<file path="src/rtl/approx_adder_pkg.sv">
// approx_adder_pkg: shared constants for the approximate adder pipeline.
//   MODE_EXACT / MODE_APPROX : encoding of the per-beat mode bit
//   DEF_*                    : default parameter values for the core and the pipeline
package approx_adder_pkg;

   localparam logic MODE_EXACT  = 1'b0;
   localparam logic MODE_APPROX = 1'b1;

   localparam int unsigned DEF_WIDTH       = 8;
   localparam int unsigned DEF_APPROX_BITS = 2;
   localparam int unsigned DEF_CNT_W       = 16;

endpackage

</file>
<file path="src/rtl/approx_adder_core.sv">
// approx_adder_core: purely combinational exact/approximate adder.
//   a, b  : operands (WIDTH bits)
//   mode  : MODE_EXACT or MODE_APPROX
//   sum   : selected result including carry-out (WIDTH+1 bits)
//   err   : |exact - sum| (WIDTH+1 bits)
module approx_adder_core
   import approx_adder_pkg::*;
#(
   parameter int unsigned WIDTH       = DEF_WIDTH,
   parameter int unsigned APPROX_BITS = DEF_APPROX_BITS
) (
   input  logic [WIDTH-1:0] a,
   input  logic [WIDTH-1:0] b,
   input  logic             mode,
   output logic [WIDTH:0]   sum,
   output logic [WIDTH:0]   err
);

   logic [WIDTH-1:0] lo_bits;
   logic             cin;
   logic [WIDTH:0]   exact;
   logic [WIDTH:0]   a_hi;
   logic [WIDTH:0]   b_hi;
   logic [WIDTH:0]   hi;
   logic [WIDTH:0]   approx;

   always_comb begin
      lo_bits = '0;
      cin     = 1'b0;
      // Low bits are OR-ed; the carry into the upper part is guessed from the top low bit pair.
      for (int i = 0; i < int'(WIDTH); i++) begin
         if (i < int'(APPROX_BITS)) lo_bits[i] = a[i] | b[i];
         if (i == int'(APPROX_BITS) - 1) cin = a[i] & b[i];
      end
      exact  = {1'b0, a} + {1'b0, b};
      a_hi   = {1'b0, a} >> APPROX_BITS;
      b_hi   = {1'b0, b} >> APPROX_BITS;
      hi     = a_hi + b_hi + {{WIDTH{1'b0}}, cin};
      // With APPROX_BITS == 0 this collapses to the exact sum.
      approx = (hi << APPROX_BITS) | {1'b0, lo_bits};
      sum    = (mode == MODE_APPROX) ? approx : exact;
      err    = (exact >= sum) ? (exact - sum) : (sum - exact);
   end

endmodule

</file>
<file path="src/rtl/approx_adder_pipe.sv">
// approx_adder_pipe: two-stage valid/ready pipeline around approx_adder_core with
// saturating result statistics.
//   clk, rst_n               : clock, asynchronous active-low reset
//   in_valid/in_ready, a, b, mode : operand beat handshake
//   out_valid/out_ready, sum, err : result handshake
//   stats_clr                : synchronous clear of txn_cnt, mis_cnt, err_acc
//   txn_cnt, mis_cnt, err_acc: delivered results, results with err != 0, summed err
module approx_adder_pipe
   import approx_adder_pkg::*;
#(
   parameter int unsigned WIDTH       = DEF_WIDTH,
   parameter int unsigned APPROX_BITS = DEF_APPROX_BITS,
   parameter int unsigned CNT_W       = DEF_CNT_W
) (
   input  logic                     clk,
   input  logic                     rst_n,
   input  logic                     in_valid,
   output logic                     in_ready,
   input  logic [WIDTH-1:0]         a,
   input  logic [WIDTH-1:0]         b,
   input  logic                     mode,
   output logic                     out_valid,
   input  logic                     out_ready,
   output logic [WIDTH:0]           sum,
   output logic [WIDTH:0]           err,
   input  logic                     stats_clr,
   output logic [CNT_W-1:0]         txn_cnt,
   output logic [CNT_W-1:0]         mis_cnt,
   output logic [CNT_W+WIDTH-1:0]   err_acc
);

   localparam int unsigned AccW = CNT_W + WIDTH;

   logic                 s1_valid_q, s1_valid_d;
   logic [WIDTH-1:0]     s1_a_q, s1_a_d;
   logic [WIDTH-1:0]     s1_b_q, s1_b_d;
   logic                 s1_mode_q, s1_mode_d;
   logic                 s2_valid_q, s2_valid_d;
   logic [WIDTH:0]       s2_sum_q, s2_sum_d;
   logic [WIDTH:0]       s2_err_q, s2_err_d;
   logic [CNT_W-1:0]     txn_cnt_q, txn_cnt_d;
   logic [CNT_W-1:0]     mis_cnt_q, mis_cnt_d;
   logic [AccW-1:0]      err_acc_q, err_acc_d;

   logic                 s1_adv;
   logic                 s2_adv;
   logic                 out_hs;
   logic [WIDTH:0]       core_sum;
   logic [WIDTH:0]       core_err;
   logic [AccW:0]        acc_sum;

   approx_adder_core #(
      .WIDTH       (WIDTH),
      .APPROX_BITS (APPROX_BITS)
   ) u_core (
      .a    (s1_a_q),
      .b    (s1_b_q),
      .mode (s1_mode_q),
      .sum  (core_sum),
      .err  (core_err)
   );

   assign s2_adv    = !s2_valid_q || out_ready;
   assign s1_adv    = !s1_valid_q || s2_adv;
   assign in_ready  = s1_adv;
   assign out_hs    = s2_valid_q && out_ready;
   assign out_valid = s2_valid_q;
   assign sum       = s2_sum_q;
   assign err       = s2_err_q;
   assign txn_cnt   = txn_cnt_q;
   assign mis_cnt   = mis_cnt_q;
   assign err_acc   = err_acc_q;

   always_comb begin
      s1_valid_d = s1_valid_q;
      s1_a_d     = s1_a_q;
      s1_b_d     = s1_b_q;
      s1_mode_d  = s1_mode_q;
      s2_valid_d = s2_valid_q;
      s2_sum_d   = s2_sum_q;
      s2_err_d   = s2_err_q;
      if (s1_adv) begin
         s1_valid_d = in_valid;
         if (in_valid) begin
            s1_a_d    = a;
            s1_b_d    = b;
            s1_mode_d = mode;
         end
      end
      if (s2_adv) begin
         s2_valid_d = s1_valid_q;
         if (s1_valid_q) begin
            s2_sum_d = core_sum;
            s2_err_d = core_err;
         end
      end
   end

   always_comb begin
      txn_cnt_d = txn_cnt_q;
      mis_cnt_d = mis_cnt_q;
      err_acc_d = err_acc_q;
      acc_sum   = {1'b0, err_acc_q} + (AccW + 1)'(s2_err_q);
      if (stats_clr) begin
         // Clear beats a coincident handshake.
         txn_cnt_d = '0;
         mis_cnt_d = '0;
         err_acc_d = '0;
      end else if (out_hs) begin
         if (txn_cnt_q != '1) txn_cnt_d = txn_cnt_q + 1'b1;
         if (s2_err_q != '0 && mis_cnt_q != '1) mis_cnt_d = mis_cnt_q + 1'b1;
         err_acc_d = acc_sum[AccW] ? '1 : acc_sum[AccW-1:0];
      end
   end

   always_ff @(posedge clk or negedge rst_n) begin
      if (!rst_n) begin
         s1_valid_q <= 1'b0;
         s1_a_q     <= '0;
         s1_b_q     <= '0;
         s1_mode_q  <= MODE_EXACT;
         s2_valid_q <= 1'b0;
         s2_sum_q   <= '0;
         s2_err_q   <= '0;
         txn_cnt_q  <= '0;
         mis_cnt_q  <= '0;
         err_acc_q  <= '0;
      end else begin
         s1_valid_q <= s1_valid_d;
         s1_a_q     <= s1_a_d;
         s1_b_q     <= s1_b_d;
         s1_mode_q  <= s1_mode_d;
         s2_valid_q <= s2_valid_d;
         s2_sum_q   <= s2_sum_d;
         s2_err_q   <= s2_err_d;
         txn_cnt_q  <= txn_cnt_d;
         mis_cnt_q  <= mis_cnt_d;
         err_acc_q  <= err_acc_d;
      end
   end

endmodule

</file>
<file path="config.mk">
export PLATFORM = ihp-sg13g2
export DESIGN_NAME = approx_adder_pipe
export DESIGN_NICKNAME = d
export VERILOG_FILES = /design/src/rtl/approx_adder_pkg.sv /design/src/rtl/approx_adder_core.sv /design/src/rtl/approx_adder_pipe.sv
export SDC_FILE = /design/constraint.sdc
export NUM_CORES = 1
export LEC_CHECK = 0
export CAP_MARGIN = 20
export CORE_UTILIZATION = 40
export CTS_CLUSTER_DIAMETER = 40
export DETAILED_ROUTE_END_ITERATION = 8
export DONT_BUFFER_PORTS = 1
export PLACE_DENSITY = 0.57
export SYNTH_ARGS = -nofsm -noshare
export SYNTH_HDL_FRONTEND = slang
export SYNTH_HIERARCHICAL = 1
export SYNTH_SLANG_ARGS = --single-unit
export TNS_END_PERCENT = 10
</file>
<file path="constraint.sdc">
create_clock -name clk -period 2.8 [get_ports clk]
set_input_delay 0.7 -clock clk [delete_from_list [all_inputs] [get_ports clk]]
set_output_delay 0.7 -clock clk [all_outputs]
set_load 0.05 [all_outputs]
</file>
## After elaboration in Yosys (flattened, before gate mapping)

Cells that the tools add are included.

- Multiply operators: 0
- Mux-type cells: 11
- Shift-type cells: 0
- Bitwise operators: 4
- Divide/modulo/power cells: 0
- $add $sub $neg: 8
- Reductions and logical operators: 14
- Equality and inequality tests: 2
- Order comparisons: 1

Operators with widths:

| cell | number |
|---|---|
| $mux 16 | 6 |
| $mux 24 | 3 |
| $add 16x1->16 const B | 2 |
| $ne 16x16->1 const B | 2 |
| $add 24x9->25 | 1 |
| $mux 9 | 2 |
| $sub 9x9->9 | 2 |
| $add 8x8->9 | 1 |
| $ge 9x9->1 | 1 |
| $or 9x2->9 | 1 |
| $reduce_bool 9->1 | 1 |
| $reduce_and 2->1 | 4 |
| $add 6x6->7 | 1 |
| $add 7x1->7 | 1 |
| $reduce_bool 2->1 | 3 |
| $logic_and 1x1->1 | 2 |
| $logic_not 1->1 | 2 |
| $logic_or 1x1->1 | 2 |
| $or 1x1->1 | 2 |
| $and 1x1->1 | 1 |

- Memories: 0
- Input bits: 22
- Register bits after elaboration: 93
- Bits in latches: 0
- Logic and storage cells: 50
- Memory bits (read-only): 0
- Memory bits (writable): 0
- Output and inout bits: 76

## Longest topological paths before layout

Gate-level depths: netlist of run 1.

- Depth in word-level cells: 6
- Depth in mapped cells: 10
- Mapped depth without buffers: 7

## Hierarchy

The synthesis of run 1 kept the hierarchy.

By module, submodules not included:

| module | area each (sq um) | instances | seq. area each (sq um) | cells an instance |
|---|---|---|---|---|
| approx_adder_pipe | 8641.9 | 1 | 4556.0 | 466 |
| approx_adder_core | 769.3 | 1 | 0.0 | 77 |

## Worst setup path before layout of run 1

No wires, ideal clock.

- Path kind: input -> register
- Start: in out_ready
- End: reg s1_b_q[4]
- Library setup time: 122 ps
- Cell stages on the path: 5
- Data arrival time: 1839 ps
- Slack: 839 ps
- Cell sequence: nand3b_1 nand2_1 buf_1 buf_1 mux2_1

- Word-level cells in the longest chain between the ends: 3

Ends and longest elaborated chain:

| what | line | RTL |
|---|---|---|
| start, declared | approx_adder_pipe.sv:23 | `input logic out_ready,` |
| $logic_or 1x1->1 | approx_adder_pipe.sv:63 | `assign s2_adv = !s2_valid_q \|\| out_ready;` |
| $logic_or 1x1->1 | approx_adder_pipe.sv:64 | `assign s1_adv = !s1_valid_q \|\| s2_adv;` |
| $reduce_and 2->1 (no source line) | -- |  |
| end signal, assigned | approx_adder_pipe.sv:120 | `s1_b_q <= '0;` |
| end signal, assigned | approx_adder_pipe.sv:131 | `s1_b_q <= s1_b_d;` |
| end, declared | approx_adder_pipe.sv:36 | `logic [WIDTH-1:0] s1_b_q, s1_b_d;` |

No other way between the ends.
A chain may end at the register's enable or synchronous reset.

## Worst setup path after layout of run 1

- Start: reg err_acc_q[10], in the netlist err_acc[10]
- End: reg err_acc_q[19], in the netlist err_acc[19]

- Word-level cells in the longest chain between the ends: 4

Ends and longest elaborated chain:

| what | line | RTL |
|---|---|---|
| start, declared | approx_adder_pipe.sv:43 | `logic [AccW-1:0] err_acc_q, err_acc_d;` |
| start signal, assigned | approx_adder_pipe.sv:138 | `err_acc_q <= err_acc_d;` |
| $add 24x9->25 | approx_adder_pipe.sv:103 | `acc_sum = {1'b0, err_acc_q} + (AccW + 1)'(s2_err_q);` |
| $mux 24 | approx_adder_pipe.sv:112 | `err_acc_d = acc_sum[AccW] ? '1 : acc_sum[AccW-1:0];` |
| $mux 24 | approx_adder_pipe.sv:109 | `end else if (out_hs) begin` |
| $mux 24 | approx_adder_pipe.sv:104 | `if (stats_clr) begin` |

No other way between the ends. The select of a mux whose other input is x is not followed.

==> results of run 1 <==
## cells by family (layout without fill, tap and decap cells)
kind of cell    after synthesis  count (layout)  share of synthesized area [%]
buf+inv                      60              58                           6.15
compound gates               81              81                           8.91
xor+xnor                     48              48                           7.40
mux                          41              41                           7.90
simple gates                219             219                           21.1
other cells                   1               7                         0.0771
flops                        93              93                           48.4
## metrics by stage
step           setup WS (ps)  instance area (um2)
6_report                 857                 9870
5_1_grt                  719                 9870
4_1_cts                  844                 9870
3_5_place_dp             757                 9110
3_3_place_gp             766                 9110
2_1_floorplan            839                 9450
## synth_stat cells (all sizes together) (12+ instances only)
| cell type | instances |
|---|---|
| a21oi | 37 |
| and2 | 19 |
| and4 | 12 |
| buf | 34 |
| dfrbpq | 93 |
| inv | 25 |
| mux2 | 41 |
| nand2 | 34 |
| nand3 | 23 |
| nor2 | 67 |
| nor3 | 22 |
| o21ai | 26 |
| xnor2 | 28 |
| xor2 | 20 |
## flip-flops by register name (all words and copies together) (netlist names)
signal and cells:
s1_mode_q 1, err 9, s1_b_q 8, s1_a_q 8, sum 9, txn_cnt 16, err_acc 24, out_valid 1
s1_valid_q 1, mis_cnt 16
## layer usage
layer | track usage, % | part of all wire (%)
Metal5 | 0 | 0
Metal2 | 15.4 | 53
Metal3 | 10.7 | 45
Metal4 | 0 | 1.4
## path summary, 6_finish.rpt
path                                     to  cells after the start
worst max register to register  err_acc[19]                      8
worst max-delay path            err_acc[19]                      8
max in group asynchronous       err_acc[16]                      0
worst min register to register    out_valid                      1
min in group asynchronous         s1_b_q[5]                      0
worst min-delay path              out_valid                      1
## power groups by stage
stage / sequential, mW / combinational [mW] / clock (mW)
after detailed placement: 2.26 / 0.372 / 0
after global routing: 2.26 / 0.414 / 1.34
after CTS: 2.25 / 0.373 / 1.29
after global placement: 2.26 / 0.362 / 0
after floorplan: 2.22 / 0.350 / 0
final: 2.24 / 0.372 / 1.26
## critical path: cells and delay by family, from the launching register on
kind                   cells  cell delay [ps]
AND/OR/NAND/NOR            7             1220
flip-flops                 1              370
buffers and inverters      1              230
## final cells by class
type | instances | area [um2] | share of cell area (%)
timing repair buffer | 13 | 94.3 | 0.956
clock buffer | 17 | 749 | 7.59
inverter | 25 | 136 | 1.38
clock inverter | 3 | 16.3 | 0.165
tie | 7 | 50.8 | 0.515
sequential | 93 | 4560 | 46.1
multi-input combinational | 389 | 4270 | 43.2
==> results.txt, run 1 <==
switching pwr -> 850 uW
clock skew -> 3.20 ps
final hold viol count -> 0
Leakage -> 889 nW
CTS tree -> done
Syn Std Cell Area -> 9410 um2
First DRT Iteration DRCs -> 170
clk root buf -> buf_8
post-synthesis sequential area ratio -> 48.4%
final worst path period share -> 69.4%
DRT Metal2 WL -> 8.76 mm
Final Wtd Congestion -> 0.502
final wirelength -> 16.5 mm
f_max -> 0.515 GHz
actual slew at the worst max-slew pin -> 518 ps
CP max stage cell -> nand4_1
Power Internal -> 3.02 mW
Max Cap Violations -> 0
Port Buffers -> 0
Layout Cells excl Fill -> 547
TritonCTS Sinks -> 93
Cells after DPL -> 527
post-CTS resize count -> 0
crit path DAT -> 2120 ps
worst min path class -> reg2reg
Worst Path Required -> 2970 ps
first-pass GRT wire length -> 25.7 mm
clock latency on the worst-skew pair -> 300 ps
Vias/cell -> 6.64
Switching Fraction -> 22.0%
cells after synthesis -> 543
RSZ-0062 raised after global routing -> no
share of cells above drive strength 1 -> 5.67%
synthesized area per cell -> 17.3 um2
FP Rows -> 40
Die Ht -> 188 um
Crit. End Element -> register
setup TNS -> 0 ps
Core Box Area -> 23,200 um2
Critical Path Start -> err_acc[10]
largest net degree at the start of global routing -> 94
min Tclk post-route -> 1940 ps
remaining global-route overflow -> 0
peak fanout along the critical path -> 8
initial core utilization -> 40.7%
Min Hold Slack -> 305 ps
Flop pwr share -> 57.9%
Netlist cell types -> 39
most frequent cells in the layout -> dfrbpq_1, nor2_1, mux2_1
via count -> 3,630
fin util -> 42.6%
reg2reg start -> err_acc[10]
Top FF cell, synth -> dfrbpq_1
cell area power density -> 392 nW/um2
Yosys warnings -> 4
drt drc -> 0
CP startpoint kind -> register
Synth top area share -> 48.4%
Metal4 WL -> 236 um
chip width -> 188 um
n_diodes -> 0
critical path cell sequence -> nand3_1, nor2_2, and2_2, and3_2, nand4_1, buf_1, and3_1, nor3_2
Synth area leader -> dfrbpq_1
clk buf depth -> 2
Tap Cells -> 0
Final Power -> 3.87 mW
# fillers -> 1,351
Setup CP Type -> reg2reg
max-fanout violation count -> 1
CTS Buf Count -> 17
Total GRT Usage -> 6.40%
R2R Setup Slk -> 860 ps
Critical Path Max Stage Delay -> 380 ps
FF+latch count, synth -> 93
die area -> 35,500 um2
Slew Viols, Final -> 0
Nets -> 568
Synth area leaders -> dfrbpq_1, mux2_1, nor2_1
Area Overhead vs Synth -> 4.90%
Clock Pin Slew Worst Setup and Hold Paths -> 30 ps
commonest non-fill, non-tap cell in the layout -> dfrbpq_1
vias in the first global route -> 3,632
H-tree depth -> 4
part of the power in combinational logic -> 9.6%
Hold Crit Start -> s1_valid_q
Slew HR -> 79.3%
DR WL/cell -> 30.1 um
outcome -> finished, violations left
hold buffer count at CTS -> 0
clock power share -> 32.5%
antenna-violating nets left -> 0
initial antenna violation count -> 0
Post-CTS Setup Bufs -> 0
Peak VDD IR -> 0.00750 V
detailed placer's ending HPWL -> 12.1 mm
setup violators final -> 0
Ports -> 98
failing checks -> fanout limit
wire length on Metal3 -> 7.50 mm
router iterations before antenna repair -> 4
Power figures use the tool's default switching activity.
==> run 2, diff against run 1 <==
PLACE_DENSITY = 0.59   (was 0.57)
clock period = 1.6 ns   (was 2.8 ns; I/O delays follow)
==> results.txt, run 2 (same netlist as run 1, synthesis figures left out) <==
antenna-violating nets left -> 0
CP Buf/Inv Count -> 1
Slew Viols, Final -> 0
number of flip-flops in the largest register -> 24
Critical Path Max Stage Delay -> 270 ps
Nets -> 639
Worst Path Required -> 1780 ps
Clock Pin Slew Worst Setup and Hold Paths -> 30 ps
reg2reg start -> err[1]
detailed placer's ending HPWL -> 13.4 mm
Area Overhead vs Synth -> 10.5%
# fillers -> 1,354
vias in the first global route -> 4,080
hold depth -> 1
outcome -> finished, violations left
Max Cap Violations -> 0
TritonCTS Sinks -> 93
register area -> 4560 um2
final wirelength -> 17.7 mm
CP max stage cell -> buf_1
clk root buf -> buf_8
CTS Buf Count -> 17
r2r worst-path depth -> 7
via count -> 3,976
clock skew -> 27.5 ps
Tap Cells -> 0
CP startpoint kind -> register
final hold viol count -> 0
drt drc -> 0
Final Wtd Congestion -> 0.520
Port Buffers -> 0
Crit. End Element -> register
Peak VDD IR -> 0.00712 V
DR WL/cell -> 28.7 um
most used cell, CP -> nor2_1
chip width -> 188 um
R2R Setup Slk -> 150 ps
initial antenna violation count -> 0
fin util -> 44.9%
share of cells above drive strength 1 -> 5.83%
Ports -> 98
Hold Crit Start -> stats_clr
largest net degree at the start of global routing -> 94
multi-input gate area in the final layout -> 4270 um2
Setup CP Type -> reg2reg
critical path cell sequence -> buf_1, nor2_1, nand3_1, and3_1, nand4_1, xor2_1, nor2_1
worst r2r dst -> mis_cnt[3]
Die Ht -> 188 um
CTS tree -> done
RSZ-0062 raised after global routing -> no
Critical Path Start -> err[1]
max-fanout violation count -> 1
Slew HR -> 87.0%
Setup WS pre-CTS -> 153 ps
crit path DAT -> 1630 ps
worst min path class -> in2reg
CP top delay family -> simple AND/OR/NAND/NOR gates
commonest non-fill, non-tap cell in the layout -> dfrbpq_1
actual slew at the worst max-slew pin -> 325 ps
most frequent cells in the layout -> dfrbpq_1, buf_1, nor2_1
clock latency on the worst-skew pair -> 310 ps
clk buf depth -> 2
Core Box Area -> 23,200 um2
FP Rows -> 40
n_diodes -> 0
first-pass GRT wire length -> 28.1 mm
Total GRT Usage -> 6.92%
final worst slack -> 149 ps
Leakage -> 857 nW
setup violators final -> 0
failing checks -> fanout limit
Hold EP -> err_acc[7]
f_max -> 0.689 GHz
initial core utilization -> 40.7%
peak fanout along the critical path -> 8
final worst path period share -> 90.7%
cell area power density -> 659 nW/um2
min Tclk post-route -> 1450 ps
router iterations before antenna repair -> 4
Vias/cell -> 6.43
die area -> 35,500 um2
setup TNS -> 0 ps
First DRT Iteration DRCs -> 293
H-tree depth -> 4
remaining global-route overflow -> 0
[run 2: worst max path at each step]
stage	end	cells after the start
after floorplan	s1_b_q[4]	5
after global placement	err_acc[3]	7
after detailed placement	mis_cnt[3]	7
after CTS	in_ready	3
after global routing	err_acc[13]	9
final	mis_cnt[3]	7
[run 2: repair_timing]
item | in CTS | in global routing
resized for setup | 0 | 3
hold buffers | 0 | 0
setup buffers | 0 | 2
setup endpoints to repair | 0 | 3
[run 2: report_power, final]
group / internal (mW) / switching [mW]
clock network: 1.50 / 0.716
registers: 3.45 / 0.343
logic: 0.352 / 0.484
[run 2: metrics by stage]
stage	area (um2)	power, mW	hold slack, ps	std cells
final	10400	6.85	145	618
after global routing	10400	7.10	82.2	618
after CTS	10400	6.91	144	616
after detailed placement	9610	4.66	289	596
after global placement	9610	4.62	281	596
after floorplan	9460	4.50	273	549
[run 2: per-layer routing]
metal,wire length [um],vias up,global-route usage (%),part of all wire (%)
Metal1,-,2075,-,-
Metal2,9590,1832,17.5,54
Metal3,7790,65,10.9,44
Metal4,321,4,0,1.8
Metal5,12,-,0,0.068
[run 2: final cells by class]
type	count	area share [%]
sequential	93	43.8
tie	7	0.489
clock buffer	17	7.21
timing repair buffer	84	5.95
inverter	25	1.31
clock inverter	3	0.157
multi-input combinational	389	41.1
==> run 3, diff against run 2 <==
REMOVE_ABC_BUFFERS = 1   (was unset)
==> results.txt, run 3 (same netlist as run 1, synthesis figures left out) <==
number of flip-flops in the largest register -> 24
most used cell, CP -> and4_1
Final Power -> 6.82 mW
worst min path class -> in2reg
Final Wtd Congestion -> 0.522
initial core utilization -> 40.7%
Nets -> 640
final wirelength -> 17.1 mm
clk root buf -> buf_8
RSZ-0062 raised after global routing -> no
via count -> 3,920
hold depth -> 1
CP max stage cell -> and4_1
drt drc -> 0
First DRT Iteration DRCs -> 227
clock skew -> 7.47 ps
peak fanout along the critical path -> 8
share of cells above drive strength 1 -> 5.65%
wire length on Metal3 -> 7.47 mm
initial antenna violation count -> 0
cell area power density -> 655 nW/um2
Leakage -> 849 nW
TritonCTS Sinks -> 93
CTS Buf Count -> 17
max-fanout violation count -> 1
Metal4 WL -> 97 um
CP Depth -> 7
vias in the first global route -> 3,936
actual slew at the worst max-slew pin -> 338 ps
crit path DAT -> 1620 ps
Max Cap Violations -> 0
Crit. End Element -> register
first-pass GRT wire length -> 27.0 mm
H-tree depth -> 4
most frequent cells in the layout -> dfrbpq_1, buf_1, nor2_1
DRT Metal2 WL -> 9.52 mm
setup TNS -> 0 ps
Peak VDD IR -> 0.0100 V
CTS tree -> done
die area -> 35,500 um2
Port Buffers -> 0
n_diodes -> 0
Ports -> 98
commonest non-fill, non-tap cell in the layout -> dfrbpq_1
Total GRT Usage -> 6.63%
CP startpoint kind -> register
detailed placer's ending HPWL -> 12.9 mm
CP top delay family -> simple AND/OR/NAND/NOR gates
final hold viol count -> 0
FP Rows -> 40
f_max -> 0.693 GHz
Critical Path Max Stage Delay -> 250 ps
Tap Cells -> 0
Slew HR -> 86.5%
Setup CP Type -> reg2reg
Vias/cell -> 6.33
Slew Viols, Final -> 0
Cells after DPL -> 599
Area Overhead vs Synth -> 10.7%
router iterations before antenna repair -> 4
Layout Cells excl Fill -> 619
Post-CTS Setup Bufs -> 0
DP Area -> 9650 um2
failing checks -> fanout limit
fin util -> 45.0%
final worst path period share -> 90.1%
chip width -> 188 um
Die Ht -> 188 um
DR WL/cell -> 27.6 um
final worst slack -> 158 ps
Min Hold Slack -> 162 ps
CP Buf/Inv Count -> 1
antenna-violating nets left -> 0
Setup WS pre-CTS -> 151 ps
clk buf depth -> 2
Worst Path Required -> 1780 ps
r2r worst-path depth -> 7
critical path cell sequence -> inv_1, a21oi_1, nand2_1, a21oi_2, and4_1, and4_1, nor3_1
remaining global-route overflow -> 0
min Tclk post-route -> 1440 ps
Final Cell Area -> 10,400 um2
largest net degree at the start of global routing -> 94
outcome -> finished, violations left
Clock Pin Slew Worst Setup and Hold Paths -> 30 ps
setup violators final -> 0
clock latency on the worst-skew pair -> 300 ps
Core Box Area -> 23,200 um2
run 3: cell types whose count changed in the layout (fill, tap and decap cells not counted):
cell / before / now
buf_1: 79 / 81
buf_2: 5 / 3
buf_8: 1 / 2
run 3: area by class of cell:
class / instances / area [um2]
clock buffer: 17 / 749
clock inverter: 3 / 16.3
fill: 1373 / 12700
inverter: 25 / 136
multi-input combinational: 389 / 4270
sequential: 93 / 4560
tie: 7 / 50.8
timing repair buffer: 85 / 639
run 3: power breakdown:
group	switching (mW)	total, mW	internal [mW]
combinational	0.478	0.835	0.356
sequential	0.336	3.79	3.45
clock	0.699	2.20	1.50
total	1.51	6.82	5.31
run 3: path summary, 6_finish.rpt:
kind | start | to | slack [ps]
worst max-delay path | err[8] | err_acc[13] | 160
worst min-delay path | stats_clr | err_acc[19] | 160
worst max register to register | err[8] | err_acc[13] | 160
worst min register to register | s1_valid_q | out_valid | 290
max in group asynchronous | rst_n | err_acc[6] | 1340
min in group asynchronous | rst_n | s1_a_q[5] | 220
run 3: metal layers:
metal	part of all wire [%]	vias up	track usage (%)
Metal5	0	-	0
Metal4	0.57	0	0
Metal3	44	36	10.4
Metal2	56	1801	16.9
Metal1	-	2083	-
run 3: timing repair:
action / CTS / global route
setup endpoints to repair: 0 / 1
hold buffers: 0 / 0
resized for setup: 0 / 1
